$ cat src/rtl/filter_frame_ctrl.sv
// filter_frame_ctrl
// ------------------------------------------------------------------------
// Frame-synchronous controller for the 3x3 sharpening datapath.
// - Follows the video timing (dv/hs/vs) and produces pix_count and
//   line_count for the filter.
// - Owns the filter bypass control.
// - Accepts configuration (bypass, expected width/height) at any time, but
//   applies it only on a vertical-sync rising edge. No frame is ever
//   processed with mixed settings.
// - Measures the geometry of every complete frame and pulses frame_err
//   when it does not match the active width/height.
// - Keeps a saturating count of erroneous frames.
//
// Optional build macro: FILTER_CTRL_AUTO_BYPASS_EN
//   When defined, a frame that ends with frame_err forces bypass=1 for the
//   next frame. The normal config value returns at the following vs_rise,
//   unless that frame errs as well.
//
// Ports:
//   clk          in   pixel clock
//   rst          in   synchronous, active-high reset
//   dv_in        in   pixel valid
//   hs_in        in   horizontal sync (high during line blank)
//   vs_in        in   vertical sync (high during frame blank)
//   cfg_valid    in   config write request
//   cfg_ready    out  controller can accept config
//   cfg_bypass   in   requested bypass
//   cfg_width    in   requested expected pixels/line
//   cfg_height   in   requested expected lines/frame
//   bypass       out  active bypass to filter
//   pix_count    out  valid pixels so far in current line
//   line_count   out  completed lines in current frame
//   frame_done   out  one-cycle pulse at end of frame
//   meas_width   out  pixel count of first line of last frame
//   meas_height  out  line count of last frame
//   frame_err    out  one-cycle pulse with frame_done on geometry mismatch
//   err_cnt      out  saturating count of erroneous frames
//   state        out  FSM state (0 SYNC, 1 VBLANK, 2 ACTIVE)
// ------------------------------------------------------------------------
module filter_frame_ctrl #(
   parameter logic BYPASS_RST = 1'b1,
   parameter int   DEF_WIDTH  = 640,
   parameter int   DEF_HEIGHT = 480,
   parameter int   ERRCNT_W   = 8
) (
   input  logic                clk,
   input  logic                rst,
   input  logic                dv_in,
   input  logic                hs_in,
   input  logic                vs_in,
   input  logic                cfg_valid,
   output logic                cfg_ready,
   input  logic                cfg_bypass,
   input  logic [15:0]         cfg_width,
   input  logic [15:0]         cfg_height,
   output logic                bypass,
   output logic [15:0]         pix_count,
   output logic [15:0]         line_count,
   output logic                frame_done,
   output logic [15:0]         meas_width,
   output logic [15:0]         meas_height,
   output logic                frame_err,
   output logic [ERRCNT_W-1:0] err_cnt,
   output logic [1:0]          state
);

   localparam logic [1:0] SYNC   = 2'd0;
   localparam logic [1:0] VBLANK = 2'd1;
   localparam logic [1:0] ACTIVE = 2'd2;

   localparam logic [15:0]         CNT_MAX = 16'hFFFF;
   localparam logic [ERRCNT_W-1:0] ERR_MAX = {ERRCNT_W{1'b1}};

   // Input edge detection
   logic vs_d;
   logic hs_d;
   logic vs_rise;
   logic vs_fall;
   logic hs_rise;

   // FSM and counters
   logic [1:0]  state_r;
   logic [15:0] pix_r;
   logic [15:0] line_r;
   logic [15:0] width_smp;
   logic        line_err;

   // Active and shadow configuration
   logic        act_byp;
   logic [15:0] act_w;
   logic [15:0] act_h;
   logic        sh_byp;
   logic [15:0] sh_w;
   logic [15:0] sh_h;
   logic        pending;
   logic        bypass_r;

   // Registered outputs
   logic                done_r;
   logic                err_r;
   logic [15:0]         meas_w_r;
   logic [15:0]         meas_h_r;
   logic [ERRCNT_W-1:0] err_cnt_r;

   // Combinational helpers
   logic        line_has;
   logic [15:0] pix_next;
   logic [15:0] line_inc;
   logic        in_active;
   logic        close_line;
   logic        first_line;
   logic        line_bad;
   logic        eof;
   logic [15:0] eof_width;
   logic [15:0] eof_lines;
   logic        eof_err;
   logic        byp_cfg_next;
   logic        cfg_accept;

   assign vs_rise =  vs_in & ~vs_d;
   assign vs_fall = ~vs_in &  vs_d;
   assign hs_rise =  hs_in & ~hs_d;

   // Config port: a transfer happens on any cycle where cfg_valid and
   // cfg_ready are both high. cfg_ready is low while a captured config is
   // waiting for its vs_rise. The requester must hold cfg_valid and the
   // fields stable until it sees the transfer.
   assign cfg_ready  = ~pending;
   assign cfg_accept = cfg_valid & ~pending;

   always_comb begin
      line_has   = (pix_r != 16'd0) | dv_in;
      // Final pixel count of the current line, including a pixel in this cycle.
      pix_next   = (dv_in && (pix_r != CNT_MAX)) ? pix_r + 16'd1 : pix_r;
      line_inc   = (line_r != CNT_MAX) ? line_r + 16'd1 : line_r;
      in_active  = (state_r == ACTIVE);
      // A vs_rise without a preceding hs_rise also closes a non-empty line.
      close_line = in_active & (hs_rise | vs_rise) & line_has;
      first_line = (line_r == 16'd0);
      line_bad   = close_line & (pix_next != act_w);
      eof        = in_active & vs_rise;
      eof_width  = (close_line && first_line) ? pix_next : width_smp;
      eof_lines  = close_line ? line_inc : line_r;
      eof_err    = line_err | line_bad | (eof_lines != act_h);
      byp_cfg_next = pending ? sh_byp : act_byp;
   end

   always_ff @(posedge clk) begin
      if (rst) begin
         vs_d      <= 1'b0;
         hs_d      <= 1'b0;
         state_r   <= SYNC;
         pix_r     <= 16'd0;
         line_r    <= 16'd0;
         width_smp <= 16'd0;
         line_err  <= 1'b0;
         act_byp   <= BYPASS_RST;
         act_w     <= 16'(DEF_WIDTH);
         act_h     <= 16'(DEF_HEIGHT);
         sh_byp    <= BYPASS_RST;
         sh_w      <= 16'(DEF_WIDTH);
         sh_h      <= 16'(DEF_HEIGHT);
         pending   <= 1'b0;
         bypass_r  <= BYPASS_RST;
         done_r    <= 1'b0;
         err_r     <= 1'b0;
         meas_w_r  <= 16'd0;
         meas_h_r  <= 16'd0;
         err_cnt_r <= '0;
      end else begin
         vs_d   <= vs_in;
         hs_d   <= hs_in;
         done_r <= 1'b0;
         err_r  <= 1'b0;

         case (state_r)
            SYNC: begin
               // Wait for a frame boundary; a partial frame is never measured.
               pix_r  <= 16'd0;
               line_r <= 16'd0;
               if (vs_rise) state_r <= VBLANK;
            end
            VBLANK: begin
               if (vs_fall) begin
                  state_r   <= ACTIVE;
                  pix_r     <= 16'd0;
                  line_r    <= 16'd0;
                  width_smp <= 16'd0;
                  line_err  <= 1'b0;
               end
            end
            ACTIVE: begin
               if (close_line) begin
                  pix_r  <= 16'd0;
                  line_r <= line_inc;
                  if (first_line) width_smp <= pix_next;
                  if (line_bad)   line_err  <= 1'b1;
               end else begin
                  pix_r <= pix_next;
               end
               if (vs_rise) begin
                  state_r  <= VBLANK;
                  meas_w_r <= eof_width;
                  meas_h_r <= eof_lines;
                  done_r   <= 1'b1;
                  err_r    <= eof_err;
                  line_err <= 1'b0;
                  if (eof_err && (err_cnt_r != ERR_MAX))
                     err_cnt_r <= err_cnt_r + 1'b1;
               end
            end
            default: begin
               state_r <= SYNC;
               pix_r   <= 16'd0;
               line_r  <= 16'd0;
            end
         endcase

         // Config is applied on every vs_rise, whatever the state. A write
         // accepted in the same cycle only sets pending, so it waits for
         // the next boundary.
         if (vs_rise) begin
`ifdef FILTER_CTRL_AUTO_BYPASS_EN
            bypass_r <= byp_cfg_next | (eof & eof_err);
`else
            bypass_r <= byp_cfg_next;
`endif
            if (pending) begin
               act_byp <= sh_byp;
               act_w   <= sh_w;
               act_h   <= sh_h;
               pending <= 1'b0;
            end
         end

         if (cfg_accept) begin
            sh_byp  <= cfg_bypass;
            sh_w    <= cfg_width;
            sh_h    <= cfg_height;
            pending <= 1'b1;
         end
      end
   end

   assign bypass      = bypass_r;
   assign pix_count   = pix_r;
   assign line_count  = line_r;
   assign frame_done  = done_r;
   assign meas_width  = meas_w_r;
   assign meas_height = meas_h_r;
   assign frame_err   = err_r;
   assign err_cnt     = err_cnt_r;
   assign state       = state_r;

endmodule

$ cat config.mk
export PLATFORM = ihp-sg13g2
export DESIGN_NAME = filter_frame_ctrl
export DESIGN_NICKNAME = d
export VERILOG_FILES = /design/src/rtl/filter_frame_ctrl.sv
export SDC_FILE = /design/constraint.sdc
export NUM_CORES = 1
export LEC_CHECK = 0
export BUFFER_PORTS_ARGS = -buffer_cell sg13g2_buf_2
export CAP_MARGIN = 15
export CORE_MARGIN = 20
export CORE_UTILIZATION = 59
export DETAILED_ROUTE_END_ITERATION = 16
export PLACE_DENSITY = 0.88
export SYNTH_ARGS = -nofsm -noshare
export SYNTH_HDL_FRONTEND = slang
export SYNTH_SLANG_ARGS = --single-unit
$ cat constraint.sdc
create_clock -name clk -period 2.7 [get_ports clk]
set_clock_uncertainty 0.1 [all_clocks]
set_input_delay 0.27 -clock clk [delete_from_list [all_inputs] [get_ports clk]]
set_output_delay 0.27 -clock clk [all_outputs]
set_load 0.01 [all_outputs]
==> impl_metrics.toml <==
[worst_setup_path]
critPathLaunchType = "register"
r2r-start = "pix_count[13]"
critPathCaptureType = "register"
critPathArrivalTime_ns = 2.73
critPathMaxFanout = 8
r2r-end = "err_cnt[3]"
r2r_slack_ns = 0.13
rr_worst_depth = 11
crit_required_ns = 2.85
critical_path_class = "register to register"

[route]
drc_errors = 0
dr_wl_metal4_um = 2470
detail_route.iter0.violations = 684
wl_um = 36000
routed-wl-metal3_um = 15900
routed_via_density = 5.98
detail_route.wl_per_cell_um = 25.2
ant_nets = 0
drt_first_pass_iters = 5
metal2_length_um = 17600
via_count = 8554

[global_routing]
grtUsageTotal_pct = 11.2
metal3_usage_pct = 17.5
metal4_usage_pct = 0.777
grt_max_degree = 17
grt_use_metal2_pct = 27.6
busiest_layer = "Metal2"
grt_pass1_vias = 8518
grt-ovfl-total = 0
antenna_found_initial = 0
grt_pass1_wl_um = 56200

[clock_network]
root_buffer = "buf_8"
cts_resized = 0
cts.htree.levels = 5
cts_max_path_buffers = 3
tritoncts = "done"
path_clk_slew_ns = 0.03
cts.sinks = 162
insertion_delay_ns = 0.38
cts_buffers = 49

[floorplanning]
rows = 43
die_y_um = 208
tapCellCount = 0
fp.coreArea_mm2 = 0.0272
pin_count = 117
fp.dieW_um = 208
die-area_mm2 = 0.0433
initial_core_util_pct = 61.2

[outcome]
status = "finished, violations left"
violations = "fanout limit"

[logic_synthesis]
postSynthAreaPerCell_um2 = 15.6
ys_seq_elements = 162
yosys_warnings = 1
synth.distinct_cells = 44
netlist_instances = 1065
synth_area_mm2 = 0.0167
ys_seq_area_share_pct = 47.7
synth_ff_type = "dfrbpq_1"

[power_and_ir_drop]
peakVddDrop_uv = 7650
powerDensity_mw_per_mm2 = 297
finalPower_mw = 6.08
p_leak_nw = 559

[sta]
tightest_slew_ns = 0.354
drv_fanout = 1
maxSlewViolCount = 0
whs_ns = 0.0198
slew-limit-headroom_pct = 85.9
final_hold_viol_count = 0
setup_viol = 0
rsz0062_at_grt = "false"
post-route-period-util_pct = 95.3
clock.fmax_ghz = 0.389
fin_setup_tns_ns = 0
period_needed_ns = 2.57

[place]
placed_cells = 1344
dp_hpwl_um = 27100
portBuffers = 116
place.gp.congestion = 0.542

[cells_and_area]
area_growth_pct = 23.1
num_antenna_cells = 0
mostFrequentLayoutCell = "nand2_1"
stdcell_count = 1431
layout_common_cells = "197 x nand2_1, 162 x dfrbpq_1, 162 x tiehi"
fillers = 1157
nets = 1470
layout-drive-gt1-share_pct = 14.0
fin_util_pct = 75.3

[hold_path]
hp-start = "cfg_width[7]"
hold_class = "input pin to register"
holdPathEnd = "sh_w[7]"
min_path_cells = 3

[flow_run]
cap_violations = 0
[cells in the mapped netlist (20+ instances only)]
library cell | n | area, um2
o21ai_1 | 32 | 290
nor2_1 | 95 | 689
nand2_1 | 197 | 1430
inv_1 | 32 | 174
nand2b_1 | 20 | 181
nand4_1 | 25 | 272
buf_1 | 62 | 450
nor2b_1 | 22 | 200
nor3_1 | 27 | 245
dfrbpq_1 | 162 | 7940
nand3_1 | 32 | 290
mux2_1 | 22 | 399
a21oi_1 | 120 | 1090
a22oi_1 | 39 | 423
[metrics by stage]
step | cell area (um2) | worst slack, ns
finish | 20500 | 0.127
global route | 20500 | 0.0277
CTS | 20500 | 0.138
detailed placement | 18400 | 0.151
global placement | 18400 | 0.190
floorplan | 17800 | 0.404
[flip-flops by register name (all words and copies together) (netlist names), 2 cells and up]
signal / flops
act_h: 16
sh_h: 16
meas_width: 16
err_cnt: 8
act_w: 16
sh_w: 16
pix_count: 16
width_smp: 16
line_count: 16
meas_height: 16
state: 2
[worst max-delay path, stage by stage, from the launching register on]
cell	delay, ns
dfrbpq_1	0.27
and4_1	0.26
nand3_1	0.28
o21ai_1	0.26
mux2_2	0.19
a22oi_1	0.10
nor4_2	0.18
a22oi_1	0.15
nor4_2	0.27
buf_2	0.18
nor4_1	0.07
mux2_1	0.14
[worst max path at each step]
| stage | startpoint | endpoint | slack, ns | cells after the start |
|---|---|---|---|---|
| 3_3_place_gp | line_count[6] | err_cnt[3] | 0.19 | 11 |
| 2_1_floorplan | dv_in | err_cnt[2] | 0.40 | 12 |
| 3_5_place_dp | line_count[0] | err_cnt[3] | 0.15 | 11 |
| 6_report | pix_count[13] | err_cnt[3] | 0.13 | 11 |
| 5_1_grt | vs_in | err_cnt[3] | 0.03 | 14 |
| 4_1_cts | line_count[0] | err_cnt[3] | 0.14 | 11 |
[layer usage]
metal,vias up,part of all wire (%)
Metal1,4328,-
Metal2,3832,49
Metal3,385,44
Metal4,9,6.9
Metal5,-,0.22
[timing repair]
action                                  CTS  global route
setup buffers                             0             3
endpoints found under the setup margin    0             6
endpoints found under the hold margin    34             0
hold buffers                             33             0
[final cells by class]
cell class	instances	area (um2)	area share [%]
repair buffers	261	2430	11.8
tie cells	162	1180	5.73
flip-flops and latches	162	7940	38.7
clock inverters	2	10.9	0.0531
clock buffers	49	1500	7.34
inverters	33	181	0.885
multi-input cells	762	7260	35.4
[power breakdown]
group	switching, mW	internal [mW]
clock	0.789	1.76
combinational	0.137	0.0916
sequential	0.0201	3.29
[cell families after synthesis]
| kind of cell | count (synthesis) | synth area share (%) |
|---|---|---|
| mux | 25 | 2.76 |
| buf+inv | 140 | 8.67 |
| xor+xnor | 23 | 2.00 |
| compound gates | 208 | 12.2 |
| simple gates | 506 | 26.6 |
| flops | 162 | 47.7 |
| other cells | 1 | 0.0436 |
No activity file was read; power rests on OpenSTA's default activity.
